===== src/rtl/adc_frame_serializer.sv =====
// Buffers corrected ADC codes in a small FIFO and streams each one on a single pin as
// a frame of header, MSB-first data and an even-parity bit.
module adc_frame_serializer #(
    parameter int               DW         = 13,
    parameter int               FIFO_DEPTH = 4,
    parameter int               HDR_W      = 3,
    parameter logic [HDR_W-1:0] HDR_PAT    = 3'b101
) (
    input  logic                          clk,
    input  logic                          rst,
    input  logic [DW-1:0]                 din,
    input  logic                          din_valid,
    input  logic                          en,
    input  logic                          ovf_clr,
    output logic                          sdo,
    output logic                          sframe,
    output logic                          ssync,
    output logic [$clog2(FIFO_DEPTH):0]   fifo_lvl,
    output logic                          ovf
);

    localparam int AW      = $clog2(FIFO_DEPTH);
    localparam int LW      = AW + 1;
    localparam int FRAME_W = HDR_W + DW + 1;
    localparam int CW      = $clog2(FRAME_W);

    typedef enum logic [1:0] {
        S_IDLE,
        S_HDR,
        S_DATA,
        S_PAR
    } state_t;

    // The whole frame is assembled at pop time so the parity always matches the popped word.
    function automatic logic [FRAME_W-1:0] build_frame(input logic [DW-1:0] word);
        return {HDR_PAT, word, ^word};
    endfunction

    state_t              r_state;
    state_t              w_state_nxt;

    logic [DW-1:0]       r_mem [FIFO_DEPTH];
    logic [AW-1:0]       r_wptr;
    logic [AW-1:0]       r_rptr;
    logic [LW-1:0]       r_lvl;
    logic                r_ovf;

    logic [FRAME_W-1:0]  r_shift;
    logic [CW-1:0]       r_cnt;

    logic                r_sdo;
    logic                r_sframe;
    logic                r_ssync;

    logic                w_full;
    logic                w_pop;
    logic                w_push;
    logic                w_drop;
    logic                w_sdo_nxt;
    logic                w_sframe_nxt;
    logic                w_ssync_nxt;

    assign w_full = (r_lvl == LW'(FIFO_DEPTH));
    assign w_pop  = ((r_state == S_IDLE) || (r_state == S_PAR)) && en && (r_lvl != '0);
    // A pop on the same edge frees the slot, so a full FIFO can still accept the sample.
    assign w_push = din_valid && (!w_full || w_pop);
    assign w_drop = din_valid && w_full && !w_pop;

    always_comb begin
        w_state_nxt = r_state;
        case (r_state)
            S_IDLE: begin
                if (w_pop) w_state_nxt = S_HDR;
            end
            S_HDR: begin
                if (r_cnt == CW'(HDR_W - 1)) w_state_nxt = S_DATA;
            end
            S_DATA: begin
                if (r_cnt == CW'(HDR_W + DW - 1)) w_state_nxt = S_PAR;
            end
            S_PAR: begin
                w_state_nxt = w_pop ? S_HDR : S_IDLE;
            end
            default: w_state_nxt = S_IDLE;
        endcase
    end

    always_comb begin
        w_sdo_nxt    = 1'b0;
        w_sframe_nxt = 1'b0;
        w_ssync_nxt  = 1'b0;
        if (r_state != S_IDLE) begin
            w_sdo_nxt    = r_shift[FRAME_W-1];
            w_sframe_nxt = 1'b1;
            w_ssync_nxt  = (r_state == S_HDR) && (r_cnt == '0);
        end
    end

    // Control path: FSM, pointers, level, flags and output register stage
    always_ff @(posedge clk) begin
        if (rst) begin
            r_state  <= S_IDLE;
            r_cnt    <= '0;
            r_wptr   <= '0;
            r_rptr   <= '0;
            r_lvl    <= '0;
            r_ovf    <= 1'b0;
            r_sdo    <= 1'b0;
            r_sframe <= 1'b0;
            r_ssync  <= 1'b0;
        end else begin
            r_state <= w_state_nxt;

            if (w_pop) begin
                r_cnt <= '0;
            end else if (r_state != S_IDLE) begin
                r_cnt <= r_cnt + CW'(1);
            end

            if (w_push) r_wptr <= r_wptr + AW'(1);
            if (w_pop)  r_rptr <= r_rptr + AW'(1);

            case ({w_push, w_pop})
                2'b10:   r_lvl <= r_lvl + LW'(1);
                2'b01:   r_lvl <= r_lvl - LW'(1);
                default: r_lvl <= r_lvl;
            endcase

            if (w_drop) begin
                r_ovf <= 1'b1;
            end else if (ovf_clr) begin
                r_ovf <= 1'b0;
            end

            r_sdo    <= w_sdo_nxt;
            r_sframe <= w_sframe_nxt;
            r_ssync  <= w_ssync_nxt;
        end
    end

    // Data path: FIFO storage and frame shift register
    always_ff @(posedge clk) begin
        if (w_push) r_mem[r_wptr] <= din;

        if (w_pop) begin
            r_shift <= build_frame(r_mem[r_rptr]);
        end else begin
            r_shift <= {r_shift[FRAME_W-2:0], 1'b0};
        end
    end

    assign sdo      = r_sdo;
    assign sframe   = r_sframe;
    assign ssync    = r_ssync;
    assign fifo_lvl = r_lvl;
    assign ovf      = r_ovf;

endmodule


===== config.mk =====
export PLATFORM = ihp-sg13g2
export DESIGN_NAME = adc_frame_serializer
export DESIGN_NICKNAME = d
export VERILOG_FILES = /design/src/rtl/adc_frame_serializer.sv
export SDC_FILE = /design/constraint.sdc
export NUM_CORES = 1
export LEC_CHECK = 0
export BUFFER_PORTS_ARGS = -buffer_cell sg13g2_buf_2
export CORE_ASPECT_RATIO = 0.9
export CORE_MARGIN = 20
export CORE_UTILIZATION = 45
export CTS_CLUSTER_SIZE = 8
export DETAILED_ROUTE_END_ITERATION = 7
export SKIP_CTS_REPAIR_TIMING = 1
export SLEW_MARGIN = 20
export SYNTH_ARGS = -nofsm -noshare
export SYNTH_HDL_FRONTEND = slang
export SYNTH_SLANG_ARGS = --single-unit

===== constraint.sdc =====
create_clock -name clk -period 3.8 [get_ports clk]
set_input_delay 0.19 -clock clk [delete_from_list [all_inputs] [get_ports clk]]
set_output_delay 0.19 -clock clk [all_outputs]
set_load 0.01 [all_outputs]

# Word-level counts from Yosys, hierarchy flattened
# Memories as Yosys holds them, arrays and structs flattened. A register that Yosys moved wholly into a read port is not among the register bits.
# Index checks and enable logic that the tools add are counted.
[word_totals]
regBits = 35
ram_bits = 52
out_inout_bits = 7
wordCells = 64
memories = 1
[op_classes]
addsub = 5
n_eq_ne = 11
muxes = 14
bitwise = 1
n_reduce_logical = 20
[mem_list]
columns = ["memory", "words", "width", "read_ports", "rd_clocked_by_memory_dff", "write_ports", "line", "rtl"]
rows = [
  ["r_mem", 4, 13, 1, 1, 1, "42", "logic [DW-1:0] r_mem [FIFO_DEPTH];"],
]
[ops]
columns = ["operator", "count"]
rows = [
  ["$mux W14", 1],
  ["$reduce_xor A13 Y1", 1],
  ["$mux W2", 5],
  ["$pmux W2 S4", 1],
  ["$eq A2 B2 Y1 const B", 3],
  ["$logic_and A1 B1 Y1", 6],
  ["$mux W1", 6],
  ["$ne A2 B2 Y1 const B", 3],
  ["$pmux W3 S2", 1],
  ["$reduce_bool A2 Y1", 3],
  ["$add A5 B1 Y5 const B", 1],
  ["$eq A5 B2 Y1 const B", 1],
  ["$eq A5 B4 Y1 const B", 1],
  ["$logic_not A5 Y1", 1],
  ["$add A2 B1 Y2 const B", 2],
  ["$eq A2 B1 Y1 const B", 2],
  ["$reduce_or A2 Y1", 2],
  ["$add A3 B1 Y3 const B", 1],
  ["$eq A3 B3 Y1 const B", 1],
  ["$reduce_and A3 Y1", 1],
  ["$reduce_bool A3 Y1", 1],
  ["$sub A3 B1 Y3 const B", 1],
  ["$logic_not A1 Y1", 2],
  ["$logic_not A2 Y1", 1],
  ["other kinds (2)", 3],
]

# Depth between registers and ports, before layout
# Gate-level depths: netlist of run 1.
[depth]
ltp_word = 8
mapped_depth = 8
ltp_nobuf = 6

# Worst setup path before layout of run 1
# No wires, ideal clock.
[synth_path]
kind = "register -> register"
from = "register r_state[0]"
to = "memory r_mem[0][10]"
arrival_ns = 1.102
required_ns = 3.678
setup_slack_ns = 2.576
stages_incl_launch_ff = 7
cell_sequence = "dfrbpq_1 > nand2b_2 > nand3_1 > a21o_1 > nor3_2 > buf_8 > mux2_1"
[synth_between]
elab_chain_len = 8
[synth_rtl]
columns = ["item", "line", "rtl"]
rows = [
  ["start, declared", "39", "state_t r_state;"],
  ["start signal, assigned", "112", "r_state <= w_state_nxt;"],
  ["$eq A2 B2 Y1 or $logic_not A2 Y1 (tied branches)", "64", "assign w_pop = ((r_state == S_IDLE) || (r_state == S_PAR)) && en && (r_lvl != '0);"],
  ["$logic_or A1 B1 Y1 *", "64", ""],
  ["$logic_and A1 B1 Y1 * (2 in series)", "64", ""],
  ["$logic_or A1 B1 Y1 *", "66", "assign w_push = din_valid && (!w_full || w_pop);"],
  ["$logic_and A1 B1 Y1 *", "66", ""],
  ["$mux W1 *", "143", "if (w_push) r_mem[r_wptr] <= din;"],
  ["$mux W1 (not written as such) *", "143", ""],
  ["end, declared", "42", ""],
]
# Mark *: on every way between the ends. The rest lies on a longest branch, timed or not.

==> metrics.txt, run 1 <==
Die Width=approximately 170 µm; Initial Util=between 40% and 50%; remaining antenna violation count=0; area leader, netlist=dfrbpq_1; routed vias=2,166; initial antenna violation count=0; Worst Max-Slew Pin Slew=0.460 ns; Post-DP Area=a little under 8000 µm²; max-slew violations=0; final WL=9.69 mm; Root Driver=buf_4; pin count of the biggest net entering global routing=17; leakage=approximately 460 nW; number of I/O pins=25; CTS Sinks=89; Main synth FF type=dfrbpq_1; GRT overflow=0; RSZ-0062 raised after global routing=false; critical path arrival=roughly 2 ns; clock group share of total power=about 17%; DR DRC count=0; Die Height=160 µm; Avg Synthesized Cell Area=roughly 27 µm²; top-count cell post-synth=dfrbpq_1; first-pass GRT wire length=15.6 mm; Total GRT Usage=between 5 and 6%; nature of the critical path endpoint=flop; # diodes=0; total die area=around 28,000 µm²; Core Rows=30; clk slew on worst S/H paths=0.03 ns; PortBufs=24; vias per inst=5.35; slowest CP cell=buf_1; tap cells=0; # nets final=about 420; Longest Clk Path Bufs=2; DP HPWL=7.15 mm; CP Class=flop to flop; violated checks=fanout limit; Comb pwr share=a little under a quarter; Final min period=about 1.8 ns; outcome=finished, violations left; Area Growth Syn to Fin=16.4%; Post-synth top cells=89 x dfrbpq_1, 65 x mux2_1, 18 x nor2_1, 15 x xnor2_1, 13 x mux4_1; largest cells by area after synthesis=dfrbpq_1 61%, mux2_1 16%, mux4_1 6.9%, xnor2_1 3.0%, nor2_1 1.8%; number of detailed-route iterations in the first pass=4; hold crit path type=input port to flop; crit path max fanout=8; CP Cell Sequence=buf_1, mux4_1, xor2_1, xnor2_1, xnor2_1, xnor2_1, nor2_1; core area=about 15,000 µm²; share of layout cells above drive strength 1=a little under an eighth; WL per Instance=~24 µm; clock skew=0.00400 ns; CP Launch Type=flop; setup ws final=approximately 2 ns; post-synthesis register bit count=89; post-synth top area share=roughly 61%; TritonCTS clock tree=done; Hold Fails Final Rpt=0; max-fanout violation count=1; CTS buffer count=17; fin crit share=between 40% and 50%; Pwr Total=about 3.2 mW; PwrDens=387 nW/µm²; most used cell, CP=xnor2_1; NetSw=roughly 650 µW; mapped cell area=about 7200 µm²; # H-tree levels=4; endpoints failing setup=0; design area=~8400 µm²; Placement Setup Slack=roughly 2.1 ns; fmax=around 570 MHz; Slew headroom=81.7%; Seq/Total Area, Yosys=between 60% and 70%; Reg power frac=about three fifths; cell-internal power=roughly 2.6 mW; vias in the first global route=roughly 2.4k; Post-Route Setup TNS=0 ns; Yosys warnings=1; Netlist cell types=28; post-synthesis cell count=roughly 270; Net Sw Frac=20.0%; maxcap violations=0; Critical Path Max Stage Delay=0.42 ns; routability cong.=0.481; DRT iter0 DRCs=40; Req. time, crit path=approximately 4 ns; Max IR drop VDD=slightly above 2 mV; Clock Latency Late Sink=0.34 ns
-- final cells by class --
class	count	area [µm²]
flip-flops and latches	89	4360
clock inverters	7	38.1
tie cells	89	646
clock buffers	17	392
repair buffers	35	307
inverters	4	21.8
multi-input cells	164	2590
fillers	783	6670
-- state kept, by name, indices dropped and copies added, names as in the netlist, named ones only --
| signal | count |
|---|---|
| r_shift | 17 |
| r_mem | 52 |
| fifo_lvl | 3 |
| sframe | 1 |
| r_state | 2 |
| r_wptr | 2 |
| ssync | 1 |
| ovf | 1 |
| r_rptr | 2 |
| sdo | 1 |
| r_cnt | 5 |
-- cell families (layout without fill, tap and decap cells) --
| family | count (synthesis) | in the layout | synth area share, % |
|---|---|---|---|
| flip-flops | 89 | 89 | 60.8 |
| multiplexers | 78 | 78 | 23.3 |
| AND/OR/NAND/NOR | 51 | 51 | 6.40 |
| XOR/XNOR | 24 | 24 | 4.85 |
| buffers and inverters | 15 | 63 | 3.03 |
| AO/OA/AOI/OAI | 11 | 11 | 1.52 |
| other | 1 | 89 | 0.101 |
-- path summary, 6_finish.rpt --
kind                     from    endpoint  slack, ns  depth (start not counted)
setup / recovery         flop  r_shift[0]       2.04                          7
hold reg to reg   r_shift[16]         sdo       0.26                          1
setup reg to reg         flop  r_shift[0]       2.04                          7
hold / removal      din_valid         ovf       0.06                          3
-- power groups by stage --
stage               registers (mW)  clock network [mW]  logic [mW]
detailed placement            1.95                   0       0.755
CTS                           1.94               0.568       0.763
finish                        1.93               0.553       0.752
floorplan                     1.89                   0       0.675
global placement              1.95                   0       0.746
global route                  1.96               0.598       0.832
-- per-stage QoR --
stage,std cells,hold WS [ns],util [%]
floorplan,357,0.243,-
global placement,380,0.247,52.6
detailed placement,380,0.250,52.6
CTS,404,-0.0165,55.5
global route,405,0.0415,55.6
finish,405,0.0570,55.6
-- metal layers --
metal,vias up,global-route usage [%],wire [µm]
Metal2,940,11.8,5090
Metal3,11,8.68,4560
Metal5,-,0,0
Metal1,1215,-,-
Metal4,0,0,35
-- placed cells by master (no fill, tap or decap) --
cell           count
nand3_1            5
nand4_1            2
buf_8             16
dfrbpq_1          89
dlygate4sd3_1      1
buf_2             24
and2_1             3
nor2_2             1
nor2b_1            3
mux4_1            13
inv_1             11
nand2b_1           5
nor3_2             2
nand2_1            6
nand2b_2           2
buf_1             10
a21o_1             1
a21oi_1            3
a21oi_2            1
buf_4              1
xor2_1             9
xnor2_1           15
mux2_1            65
or3_1              1
o21ai_1            6
nor4_1             3
tiehi             89
nor2_1            18
-- worst max-delay path: cells and delay by family, from the launching register on --
| family | cells | cell delay (ns) |
|---|---|---|
| xor+xnor | 4 | 0.47 |
| buf+inv | 1 | 0.42 |
| mux | 1 | 0.35 |
| flops | 1 | 0.34 |
| simple gates | 1 | 0.05 |
No activity file was read; power rests on OpenSTA's default activity.
==> run 2, diff against run 1 <==
PLACE_DENSITY = 0.67   (was default)
clock period = 1.5 ns   (was 3.8 ns; I/O delays follow)
==> metrics.txt, run 2 (synthesis results as in run 1) <==
outcome=finished, violations left; violated checks=fanout limit; # nets final=445 (+6.5%); leakage=447 nW (-3.5%); final WL=10.0 mm (+3.5%); design area=8720 µm² (+4.4%); vias per inst=5.31 (-0.62%); Die Width=173 µm (unchanged); Final min period=1.36 ns (-0.402 ns); CP Launch Type=flop; TritonCTS clock tree=done; nature of the critical path endpoint=flop; CTS buffer count=17 (unchanged); DRT iter0 DRCs=50 (+25%); Post-DP Area=8000 µm² (+1.1%); Die Height=160 µm (unchanged); core area=15,000 µm² (unchanged); Slew headroom=91.3% (+9.7 points); routed vias=2,296 (+6.0%); Max IR drop VDD=15.3 mV (+660%); first-pass GRT wire length=16.1 mm (+3.1%); PwrDens=950 nW/µm² (+150%); Metal2 WL=5.26 mm (+3.2%); critical path arrival=1.58 ns (-0.39 ns); Metal4 WL=20 µm (-43%); hold crit path type=input port to flop; clk slew on worst S/H paths=0.04 ns (about the same); CP Cell Sequence=nand2b_2, nand3_1, buf_4, a21oi_2, nand2_1, nor2_2, buf_2, mux2_1; number of I/O pins=25 (unchanged); CTS Sinks=89 (unchanged); CP Class=flop to flop; number of detailed-route iterations in the first pass=4 (unchanged); biggest regs=r_mem: 52 flops, r_shift: 17 flops, r_cnt: 5 flops; commonest non-fill, non-tap cells in the layout=89 x dfrbpq_1, 89 x tiehi, 65 x mux2_1; slowest CP cell=dfrbpq_1; max-slew violations=0 (unchanged); crit path max fanout=6 (-2); largest reg by FF count=r_mem; critical path buffer and inverter count=2 (+1); Metal3 wire len=4.75 mm (+4.1%); Initial Util=47.8% (unchanged); # H-tree levels=4 (unchanged); Hold Fails Final Rpt=0 (unchanged); WL per Instance=23.2 µm (-3.0%); GRT overflow=0 (unchanged); total die area=27,700 µm² (unchanged); Critical Path Max Stage Delay=0.24 ns (-0.18 ns); vias in the first global route=2,568 (+5.0%); Longest Clk Path Bufs=2 (unchanged); Req. time, crit path=1.72 ns (-2.29 ns); Area Growth Syn to Fin=21.5%; Post-Route Setup TNS=0 ns (unchanged); max reg flops=52 (unchanged); share of layout cells above drive strength 1=13.0% (+1.4 points); # diodes=0 (unchanged); RSZ-0062 raised after global routing=false; tap cells=0 (unchanged); clock skew=0.00487 ns (+0.000875 ns); Worst Max-Slew Pin Slew=0.217 ns (-0.242 ns); Clock Latency Late Sink=0.34 ns (about the same); DR DRC count=0 (unchanged); Root Driver=buf_4; DP HPWL=7.31 mm (+2.3%); PortBufs=24 (unchanged); Total GRT Usage=5.21% (+0.17 points); fmax=735 MHz (+30%); endpoints failing setup=0 (unchanged); FILL cells=762 (-2.7%); Core Rows=30 (unchanged); fin crit share=90.7% (+44 points); pin count of the biggest net entering global routing=17 (unchanged); remaining antenna violation count=0 (unchanged); initial antenna violation count=0 (unchanged); maxcap violations=0 (unchanged); routability cong.=0.475 (-1.1%); CP top delay family=simple AND/OR/NAND/NOR gates; max-fanout violation count=1 (unchanged)
[run 2: cell count changes in the layout (fill, tap and decap cells not counted)]
cell,before,now
dlygate4sd3_1,1,16
buf_2,24,30
buf_1,10,13
buf_4,1,4
[run 2: layout make-up]
cell class / instances / area, µm² / share of cell area, %
clock buffer: 17 / 392 / 4.49
clock inverter: 7 / 38.1 / 0.437
inverter: 4 / 21.8 / 0.250
multi-input combinational: 164 / 2590 / 29.7
sequential: 89 / 4360 / 50.0
tie: 89 / 646 / 7.41
timing repair buffer: 62 / 671 / 7.70
[run 2: metal layers]
layer   track usage (%)  share of wire, %
Metal5                0                 0
Metal4                0              0.20
Metal3             9.11                47
Metal2             12.0                52
[run 2: worst reg2reg max path: stages, from the launching register on]
cell and delay [ns]:
dfrbpq_1 0.24, nand2b_2 0.14, nand3_1 0.08, buf_4 0.10, a21oi_2 0.09, nand2_1 0.11
nor2_2 0.10, buf_2 0.18, mux2_1 0.19
[run 2: where the power goes]
part	total, mW	internal, mW	switching [mW]
sequential	4.85	4.54	0.309
clock	1.41	0.819	0.591
combinational	2.03	1.25	0.779
total	8.29	6.61	1.68
[run 2: path summary, 6_finish.rpt]
check | from | end | slack, ns | cells after the start
setup / recovery | r_state[0] | r_mem[1][9] | 0.14 | 8
hold / removal | din_valid | fifo_lvl[1] | 0.06 | 5
setup reg to reg | r_state[0] | r_mem[1][9] | 0.14 | 8
hold reg to reg | r_shift[16] | sdo | 0.26 | 1
[run 2: stage by stage]
step	hold slack (ns)	utilization, %	std cells	setup WS, ns	total power [mW]
floorplan	0.128	-	357	0.276	6.50
global placement	0.224	53.2	389	0.0908	6.86
detailed placement	0.223	53.2	389	0.0564	6.90
CTS	-0.134	56.1	413	0.0486	8.33
global route	0.0719	58.0	432	0.0375	8.69
finish	0.0612	58.0	432	0.140	8.29
==> run 3, diff against run 2 <==
PLACE_DENSITY = default   (was 0.67)
clock period = 1.6 ns   (was 1.5 ns; I/O delays follow)
==> metrics.txt, run 3 (synthesis results as in run 1) <==
outcome=finished, violations left; violated checks=fanout limit; # nets final=442 (-0.67%); max-slew violations=0 (unchanged); Post-DP Area=8010 µm² (about the same); leakage=450 nW (+0.61%); PwrDens=894 nW/µm² (-5.9%); TritonCTS clock tree=done; slowest CP cell=buf_1; Initial Util=47.8% (unchanged); CP Class=flop to flop; Area Growth Syn to Fin=21.0%; # H-tree levels=4 (unchanged); Final min period=1.44 ns (+0.0754 ns); fmax=696 MHz (-5.3%); nature of the critical path endpoint=flop; Worst Max-Slew Pin Slew=0.313 ns (+0.0954 ns); cell-internal power=6.19 mW (-6.3%); first-pass GRT wire length=15.8 mm (-1.9%); clock group share of total power=16.9% (about the same); critical path arrival=1.65 ns (+0.07 ns); Slew headroom=87.5% (-3.8 points); hold crit path type=input port to flop; Max IR drop VDD=4.44 mV (-71%); setup ws final=0.164 ns (+0.0246 ns); Longest Clk Path Bufs=2 (unchanged); max reg flops=52 (unchanged); final WL=9.76 mm (-2.6%); fin crit share=89.7% (-0.95 points); Net Sw Frac=20.2% (about the same); vias per inst=5.15 (-3.2%); pin count of the biggest net entering global routing=17 (unchanged); endpoints failing setup=0 (unchanged); max-fanout violation count=1 (unchanged); Die Height=160 µm (unchanged); NetSw=1.57 mW (-6.4%); total die area=27,700 µm² (unchanged); Core Rows=30 (unchanged); share of layout cells above drive strength 1=12.1% (-0.84 points); final core occ=57.8% (-0.27 points); CP Cell Sequence=nand2b_2, nand3_1, a21oi_2, nand2_1, nor2_2, buf_1, mux2_1; Reg power frac=58.9% (+0.4 points); initial antenna violation count=0 (unchanged); commonest non-fill, non-tap cells in the layout=89 x dfrbpq_1, 89 x tiehi, 65 x mux2_1; biggest regs=r_mem: 52 flops, r_shift: 17 flops, r_cnt: 5 flops; # diodes=0 (unchanged); DP HPWL=7.23 mm (-1.1%); routed vias=2,208 (-3.8%); DRT iter0 DRCs=64 (+28%); Comb pwr share=24.2% (-0.3 points); Reg area=4360 µm² (unchanged); crit path max fanout=7 (+1); WL per Instance=22.8 µm (-1.9%); PortBufs=24 (unchanged); design area=8680 µm² (-0.46%); vias in the first global route=2,491 (-3.0%); number of I/O pins=25 (unchanged); Hold Fails Final Rpt=0 (unchanged); Clock Latency Late Sink=0.34 ns (about the same); FILL cells=762 (unchanged); CTS buffer count=17 (unchanged); core area=15,000 µm² (unchanged); routability cong.=0.481 (+1.2%); maxcap violations=0 (unchanged); Critical Path Max Stage Delay=0.25 ns (about the same); CP Launch Type=flop; DR DRC count=0 (unchanged); clk slew on worst S/H paths=0.03 ns (about the same); Req. time, crit path=1.82 ns (+0.10 ns); Placement Setup Slack=0.152 ns (+0.0953 ns); Post-Route Setup TNS=0 ns (unchanged); RSZ-0062 raised after global routing=false; largest reg by FF count=r_mem; number of detailed-route iterations in the first pass=4 (unchanged); tap cells=0 (unchanged); Root Driver=buf_4; remaining antenna violation count=0 (unchanged); CTS Sinks=89 (unchanged); GRT overflow=0 (unchanged); footprint of the multi-input gates=2590 µm² (unchanged); Die Width=173 µm (unchanged); Total GRT Usage=5.06% (-0.16 points); clock skew=0.00430 ns (-0.000571 ns)
run 3: cell count changes in the layout (fill, tap and decap cells not counted), sizes merged:
cell	previous run	this run
buf	63	61
dlygate4sd3	16	15
run 3: final timing paths:
| path | from | cells after the start | to | slack (ns) |
|---|---|---|---|---|
| setup / recovery | r_state[0] | 7 | r_mem[1][7] | 0.16 |
| hold / removal | din_valid | 5 | fifo_lvl[1] | 0.06 |
| setup reg to reg | r_state[0] | 7 | r_mem[1][7] | 0.16 |
| hold reg to reg | r_shift[14] | 1 | r_shift[15] | 0.25 |
run 3: critical path, delay by kind of cell, from the launching register on:
| kind | cells | cell delay [ns] |
|---|---|---|
| flip-flops | 1 | 0.23 |
| buffers and inverters | 1 | 0.25 |
| AO/OA/AOI/OAI | 1 | 0.13 |
| AND/OR/NAND/NOR | 4 | 0.49 |
| multiplexers | 1 | 0.22 |
run 3: through the flow:
step | hold WS, ns | power [mW] | instances
final | 0.0639 | 7.76 | 429
after global routing | 0.0512 | 8.12 | 429
after CTS | -0.0678 | 7.82 | 414
after detailed placement | 0.247 | 6.49 | 390
after global placement | 0.246 | 6.44 | 390
after floorplan | 0.133 | 6.10 | 357
run 3: routing by layer:
layer / wire length, µm / GRT usage [%]
Metal5: 0 / 0
Metal4: 32 / 0
Metal3: 4430 / 8.53
Metal2: 5300 / 12.1
run 3: layout make-up:
cell class	instances	share of cell area [%]
clock inverter	7	0.439
multi-input combinational	164	29.8
sequential	89	50.2
inverter	4	0.251
tie	89	7.44
clock buffer	17	4.52
timing repair buffer	59	7.27
run 3: power groups by stage:
stage | Sequential [mW] | Combinational, mW | Clock [mW]
6_report | 4.57 | 1.88 | 1.31
5_1_grt | 4.66 | 2.04 | 1.42
4_1_cts | 4.59 | 1.89 | 1.34
3_5_place_dp | 4.62 | 1.87 | 0
3_3_place_gp | 4.61 | 1.83 | 0
2_1_floorplan | 4.49 | 1.60 | 0
